<file path="config.mk">
export PLATFORM = ihp-sg13g2
export DESIGN_NAME = rsa_frame_ctrl
export DESIGN_NICKNAME = d
export VERILOG_FILES = /design/src/rtl/rsa_frame_ctrl.sv
export SDC_FILE = /design/constraint.sdc
export NUM_CORES = 1
export LEC_CHECK = 0
export BUFFER_PORTS_ARGS = -buffer_cell sg13g2_buf_2
export CORE_MARGIN = 25
export CORE_UTILIZATION = 35
export CTS_BUF_LIST = sg13g2_buf_16
export DETAILED_ROUTE_END_ITERATION = 7
export SETUP_SLACK_MARGIN = 0.05
export SYNTH_ARGS = -nofsm -noshare
export SYNTH_HDL_FRONTEND = slang
export SYNTH_SLANG_ARGS = --single-unit
</file>
<file path="constraint.sdc">
create_clock -name clk -period 1.2 [get_ports clk]
set_clock_uncertainty 0.1 [all_clocks]
set_input_delay 0.18 -clock clk [delete_from_list [all_inputs] [get_ports clk]]
set_output_delay 0.18 -clock clk [all_outputs]
set_load 0.03 [all_outputs]
</file>
<file path="src/rtl/rsa_frame_ctrl.sv">
// rsa_frame_ctrl: byte-serial front end for the modexp engine.
// Loads base/exponent/modulus, starts the engine, streams C back out.
module rsa_frame_ctrl #(
   parameter int W       = 64,
   parameter int TIMEOUT = 4096
) (
   input  logic         clk,
   input  logic         rst,
   input  logic [7:0]   in_data,
   input  logic         in_valid,
   output logic         in_ready,
   output logic [W-1:0] base,
   output logic [W-1:0] exponent,
   output logic [W-1:0] modulus,
   output logic         done,
   input  logic [W-1:0] C,
   input  logic         done_encrypt,
   output logic [7:0]   out_data,
   output logic         out_valid,
   input  logic         out_ready,
   output logic         busy,
   output logic         err
);

   localparam int NB  = W / 8;
   localparam int BCW = $clog2(3 * NB);
   localparam int TCW = (TIMEOUT > 2) ? $clog2(TIMEOUT) : 1;

   localparam logic [BCW-1:0] B_ONE    = BCW'(1);
   localparam logic [BCW-1:0] EXP_LO   = BCW'(NB);
   localparam logic [BCW-1:0] MOD_LO   = BCW'(2 * NB);
   localparam logic [BCW-1:0] LAST_IN  = BCW'(3 * NB - 1);
   localparam logic [BCW-1:0] LAST_OUT = BCW'(NB - 1);
   localparam logic [TCW-1:0] T_ONE    = TCW'(1);
   localparam logic [TCW-1:0] T_LAST   = TCW'(TIMEOUT - 1);

   typedef enum logic [2:0] {
      S_LOAD,
      S_START,
      S_WAIT,
      S_SEND,
      S_ERR
   } state_t;

   state_t         r_state;
   state_t         w_nxt;
   logic [BCW-1:0] r_bcnt;
   logic [TCW-1:0] r_tcnt;
   logic [W-1:0]   r_base;
   logic [W-1:0]   r_exp;
   logic [W-1:0]   r_mod;
   logic [W-1:0]   r_res;
   logic           r_err;

   logic           w_in_acc;
   logic           w_in_last;
   logic           w_tx_hs;
   logic [W-1:0]   w_base_sh;
   logic [W-1:0]   w_exp_sh;
   logic [W-1:0]   w_mod_sh;
   logic           w_mod_zero;

   // Append one byte at the LSB end of an operand (MSB-first load).
   function automatic logic [W-1:0] shift_in(
      input logic [W-1:0] v,
      input logic [7:0]   b
   );
      logic [W+7:0] t;
      t = {v, b};
      return t[W-1:0];
   endfunction

   // Handshake strobes and shifted operand candidates.
   always_comb begin
      w_in_acc   = (r_state == S_LOAD) && in_valid;
      w_in_last  = w_in_acc && (r_bcnt == LAST_IN);
      w_tx_hs    = (r_state == S_SEND) && out_ready;
      w_base_sh  = shift_in(r_base, in_data);
      w_exp_sh   = shift_in(r_exp, in_data);
      w_mod_sh   = shift_in(r_mod, in_data);
      w_mod_zero = (w_mod_sh == '0);
   end

   // State register.
   always_ff @(posedge clk or negedge rst) begin
      if (!rst) r_state <= S_LOAD;
      else      r_state <= w_nxt;
   end

   // Next-state and state-decoded outputs.
   always_comb begin
      w_nxt     = r_state;
      in_ready  = 1'b0;
      done      = 1'b0;
      out_valid = 1'b0;
      busy      = 1'b0;
      unique case (r_state)
         S_LOAD: begin
            in_ready = 1'b1;
            if (w_in_last)
               w_nxt = w_mod_zero ? S_ERR : S_START;
         end
         S_START: begin
            done  = 1'b1;
            busy  = 1'b1;
            w_nxt = S_WAIT;
         end
         S_WAIT: begin
            busy = 1'b1;
            if (done_encrypt)
               w_nxt = S_SEND;
            else if (r_tcnt == T_LAST)
               w_nxt = S_ERR;
         end
         S_SEND: begin
            busy      = 1'b1;
            out_valid = 1'b1;
            if (w_tx_hs && (r_bcnt == LAST_OUT))
               w_nxt = S_LOAD;
         end
         S_ERR: begin
            w_nxt = S_LOAD;
         end
         default: begin
            w_nxt = S_LOAD;
         end
      endcase
   end

   // Operand load, byte counter, timeout counter, result shifter, err.
   always_ff @(posedge clk or negedge rst) begin
      if (!rst) begin
         r_bcnt <= '0;
         r_tcnt <= '0;
         r_base <= '0;
         r_exp  <= '0;
         r_mod  <= '0;
         r_res  <= '0;
         r_err  <= 1'b0;
      end else begin
         if (w_in_acc) begin
            if (r_bcnt == '0)
               r_err <= 1'b0;
            if (r_bcnt < EXP_LO)
               r_base <= w_base_sh;
            else if (r_bcnt < MOD_LO)
               r_exp <= w_exp_sh;
            else
               r_mod <= w_mod_sh;
            r_bcnt <= w_in_last ? '0 : r_bcnt + B_ONE;
         end
         if (r_state == S_START)
            r_tcnt <= '0;
         if (r_state == S_WAIT) begin
            if (done_encrypt)
               r_res <= C;
            else
               r_tcnt <= r_tcnt + T_ONE;
         end
         if (w_tx_hs) begin
            r_res  <= r_res << 8;
            r_bcnt <= (r_bcnt == LAST_OUT) ? '0 : r_bcnt + B_ONE;
         end
         if (w_nxt == S_ERR)
            r_err <= 1'b1;
      end
   end

   assign base     = r_base;
   assign exponent = r_exp;
   assign modulus  = r_mod;
   assign out_data = r_res[W-1:W-8];
   assign err      = r_err;

endmodule

</file>
Word level (Yosys, flattened, before mapping). Cells that the tools add are included.

Flip-flop bits (word level): 277. Input bits: 77. Output and inout bits: 205. Word-level logic and storage cells: 62.

Add/sub/neg operators: 2. Order comparisons: 2. Eq/ne operators: 7. Muxes and demuxes: 23. Bitwise logic cells: 2. Reduce and logical (&&, ||, !) cells: 18.

Operators by type and width (number): 2-to-1 mux 64 bit (3); zero test 64 bit (1); 2-to-1 mux 12 bit (3); 2-to-1 mux 5 bit (4); 2-to-1 mux 3 bit (5); adder 12 x 1 -> 12 bit (second input constant) (1); equality test 12 bit (second input constant) (1); one-hot mux 3 bit (4 select lines) (1); nonzero test 2 bit (5); 2-to-1 mux 1 bit (7); equality test 3 x 2 -> 1 bit (second input constant) (2); AND reduction 2 bit (3); AND reduction 3 bit (2); adder 5 x 1 -> 5 bit (second input constant) (1); equality test 5 x 3 -> 1 bit (second input constant) (1); equality test 5 bit (second input constant) (1); zero test 5 bit (1); < comparator 5 x 4 -> 1 bit (second input constant) (1); < comparator 5 bit (second input constant) (1); logical AND 1 bit (4); equality test 3 x 1 -> 1 bit (second input constant) (1); equality test 3 bit (second input constant) (1); zero test 3 bit (1); OR reduction 3 bit (1); NOT 1 bit (2).

Depth between registers and ports, before layout.
Depth in word-level cells: 8. Mapped depth: 8. Depth with buffers taken out: 5.

Worst setup path before layout. No wires, ideal clock.

Kind: register to register. Start point: register r_state[1]. End point: register r_base[0] (netlist: base[0]). Setup time: 0.120 ns. Data arrival time: 1.141 ns. Required time: 0.980 ns. Slack: -0.160 ns. Cell stages (with the launch flop): 9. Path buffers: 4. Clock period less this slack: 1.360 ns. Cells stage by stage: dfrbpq_1 > buf_8 > nor3_2 > nand2_2 > or3_1 > buf_4 > buf_16 > buf_16 > mux2_1.

Cells in the longest elaborated chain, start to end: 3.

Ends and longest elaborated chain: start, declared (RTL line 45) `state_t r_state;`; start signal, assigned (RTL line 87) `else r_state <= w_nxt;`; zero test 3 bit (RTL line 75) `w_in_acc = (r_state == S_LOAD) && in_valid;`; logical AND 1 bit (RTL line 75); AND reduction 2 bit (no line); end signal, assigned (RTL line 145) `r_base <= w_base_sh;`; end, declared (RTL line 49) `logic [W-1:0] r_base;`.

Every way passes these cells. A chain may end at the register's enable or synchronous reset.

Worst setup path after layout.
Start point: register r_mod[21] (netlist: modulus[21]). End point: register r_state[0].

Cells in the longest elaborated chain, start to end: 4.

Ends and longest elaborated chain: start, declared (RTL line 51) `logic [W-1:0] r_mod;`; start signal, assigned (RTL line 149) `r_mod <= w_mod_sh;`; zero test 64 bit (RTL line 81) `w_mod_zero = (w_mod_sh == '0);`; 2-to-1 mux 3 bit (RTL line 101) `w_nxt = w_mod_zero ? S_ERR : S_START;`; 2-to-1 mux 3 bit (RTL line 100) `if (w_in_last)`; one-hot mux 3 bit (4 select lines) (RTL line 97) `unique case (r_state)`; via w_nxt[0] (RTL line 46) `state_t w_nxt;`.

The timed path passes the listed nets, and every way through them passes these cells.

==> impl_metrics.csv <==
group,metric,value,unit
logic_synthesis,synth_nets,867,
sta,hold_viol,0,
logic_synthesis,synth.distinct_cells,32,
worst_setup_path,path_class,"flip-flop to flip-flop",
floorplanning,fp-row-count,64,
sta,rsz0062_at_grt,"true",
global_route,grt_pass1_wl,71600,um
finish,final_cell_mix,"buf_2 (328), mux2_1 (292), dfrbpq_1 (268)",
sta,hold_ws,0.0352,ns
finish,num_antenna_cells,0,
placed_design,hpwl,38000,um
cts,cts_tree,"done",
placed_design,routabilityCongestion,0.551,
worst_setup_path,slowest_stage,"nor4_2",
hold_path,hold_path.class,"input pin to flip-flop",
finish,layout_commonest_cell,"buf_2",
floorplanning,die_y,297,um
logic_synthesis,synth-seq-cells,277,
sta,fin_crit,1.33,ns
logic_synthesis,synth_area,21300,um2
finish,nFillCells,3034,
worst_setup_path,crit_chain,"nor4_2, buf_2, nand4_1, nor4_2, buf_2, nand2b_1, nand3_1",
route,wl_metal4,633,um
cts,cts_buffers,44,
global_route,metal4_usage,0.169,%
global_route,metal2_usage,18.6,%
route,wl_metal3,20600,um
sta,drv_slew,0,
floorplanning,n_tap_cell,0,
route,wl_per_cell,36.1,um
worst_setup_path,crit_fanout,2,
logic_synthesis,synth_cells,790,
cts,htreeDepth,3,
floorplanning,die_x,297,um
outcome,status,"complete, but fails checks",
worst_setup_path,worst_setup_path_end_kind,"flip-flop",
placed_design,port_buffers,281,
worst_setup_path,crit_required,1.24,ns
sta,tightest_slew,0.230,ns
route,drt_wl_total,49800,um
global_route,grt_max_degree,9,
global_route,busiest_layer,"Metal2",
sta,fmax,0.749,GHz
global_route,grt_overflow,0,
route,first_pass_iters,4,
cts,clk_pin_slew,0.03,ns
cts,clk-insertion-delay-late,0.26,ns
worst_setup_path,r2r_setup_slack,-0.13,ns
floorplanning,io_pins,282,
logic_synthesis,yosys_warnings,1,
sta,fin_crit_sh,111,%
route,ant_nets,0,
route,viasPerCell,5.88,
global_route,grt.metal3_usage,10.7,%
run,maxCapViolCount,0,
sta,drv_fanout,0,
route,vias,8111,
finish,area_growth,46.0,%
cts,cts.sinks,277,
worst_setup_path,slowest_delay,0.22,ns
cts,cts_root_buffer,"buf_16",
floorplanning,die_area,88200,um2
floorplanning,initial_core_util,35.8,%
power_and_ir_drop,power_density,1170,nW/um2
power_and_ir_drop,p_leak,2.11,uW
finish,final_nets,1452,
route,drt-metal2-wl,28600,um
finish,final_core_util,52.3,%
route,drt_iter0_markers,425,
sta,setup_slack,-0.134,ns
finish,final_cells,1379,
power_and_ir_drop,peakVddDrop,14700,uV
outcome,violations,"negative setup slack",
worst_setup_path,cp-start-kind,"flip-flop",
placed_design,place_inst,1254,
logic_synthesis,seq_area_frac_synth,63.6,%
logic_synthesis,syn_area_per_cell,27.0,um2
global_route,antenna_found_initial,0,
global_route,grt_usage,7.15,%
cts,clockBufferDepth,3,
sta,max_slew_margin,90.8,%
route,remaining_drc_errors,0,
worst_setup_path,cp_data_arrival_time,1.37,ns
floorplanning,core_area,59600,um2
logic_synthesis,ys.flop_type,"dfrbpq_1",
finish,layout-drive-gt1-share,40.2,%
sta,setup_violations,206,
global_route,grt_pass1_vias,8824,
synthesized netlist by cell type, types with 6 or more instances:
library cell / n / area (um2)
nor4_1: 17 / 185
buf_16: 6 / 272
dfrbpq_1: 277 / 13600
o21ai_1: 18 / 163
nand2_1: 20 / 145
nand3_1: 12 / 109
buf_4: 18 / 261
a22oi_1: 11 / 119
and2_1: 11 / 99.8
inv_1: 20 / 109
buf_8: 9 / 212
buf_1: 13 / 94.3
buf_2: 6 / 54.4
nor2_1: 12 / 87.1
mux2_1: 292 / 5300
a21oi_1: 13 / 118
nand4_1: 7 / 76.2
final timing paths:
kind / startpoint / endpoint / cells past startpoint
worst max-delay path: modulus[21] / r_state[0] / 7
worst min-delay path: C[4] / r_res[4] / 3
worst max register to register: modulus[21] / r_state[0] / 7
worst min register to register: r_res[53] / r_res[61] / 2
max in group asynchronous: rst / base[56] / 5
min in group asynchronous: rst / exponent[21] / 2
state kept, by name (all words and copies together) (netlist names):
| register | flops |
|---|---|
| base | 64 |
| exponent | 64 |
| modulus | 64 |
| r_res | 64 |
| r_tcnt | 12 |
| r_bcnt | 5 |
| r_state | 3 |
| err | 1 |
area by class of cell:
class / instances / area [um2] / area share (%)
Inverter: 20 / 132 / 0.425
Clock inverter: 1 / 10.9 / 0.0349
Sequential cell: 277 / 13600 / 43.6
Multi-Input combinational cell: 441 / 6980 / 22.4
Clock buffer: 49 / 2220 / 7.13
Timing Repair Buffer: 591 / 8230 / 26.4
worst max-delay path: cells and delay by family (launching register included):
family	cells	cell delay (ns)
buffers and inverters	2	0.25
and+or+nand+nor	5	0.67
DFF	1	0.19
routing by layer:
metal / part of all wire, % / up-vias
Metal3: 41 / 71
Metal5: 0 / -
Metal1: - / 4244
Metal2: 57 / 3796
Metal4: 1.3 / 0
where the power goes:
part / switching, uW / total [uW] / internal [uW]
Sequential: 1190 / 17200 / 16000
Combinational: 4270 / 10300 / 6070
Clock: 2850 / 8790 / 5940
Total: 8310 / 36400 / 28000
through the flow:
step	setup TNS (ns)	instance area (um2)	setup WS, ns	total power (uW)
3_3_place_gp	-4.65	25400	-0.322	25000
2_1_floorplan	-21.47	21800	-0.160	22400
4_1_cts	-3.27	30100	-0.117	35700
3_5_place_dp	-9.22	25400	-0.319	25100
6_report	-11.42	31200	-0.134	36400
5_1_grt	-30.17	31200	-0.201	37700
repair_timing:
| action | 4_1_cts | 5_1_grt |
|---|---|---|
| setup endpoints to repair | 261 | 278 |
| hold endpoints to repair | 14 | 1 |
| gates cloned | 0 | 0 |
| hold buffers | 14 | 1 |
| setup buffers | 39 | 28 |
| resized for setup | 172 | 83 |
| pin swaps | 36 | 43 |
logic make-up (layout without fill, tap and decap cells):
logic type | after synthesis | after routing | synth area share (%)
buffers and inverters | 72 | 661 | 4.70
flip-flops | 277 | 277 | 63.6
multiplexers | 292 | 292 | 24.8
XOR/XNOR | 6 | 6 | 0.408
AO/OA/AOI/OAI | 42 | 42 | 1.88
AND/OR/NAND/NOR | 101 | 101 | 4.59
(Power assumes the default switching activity.)
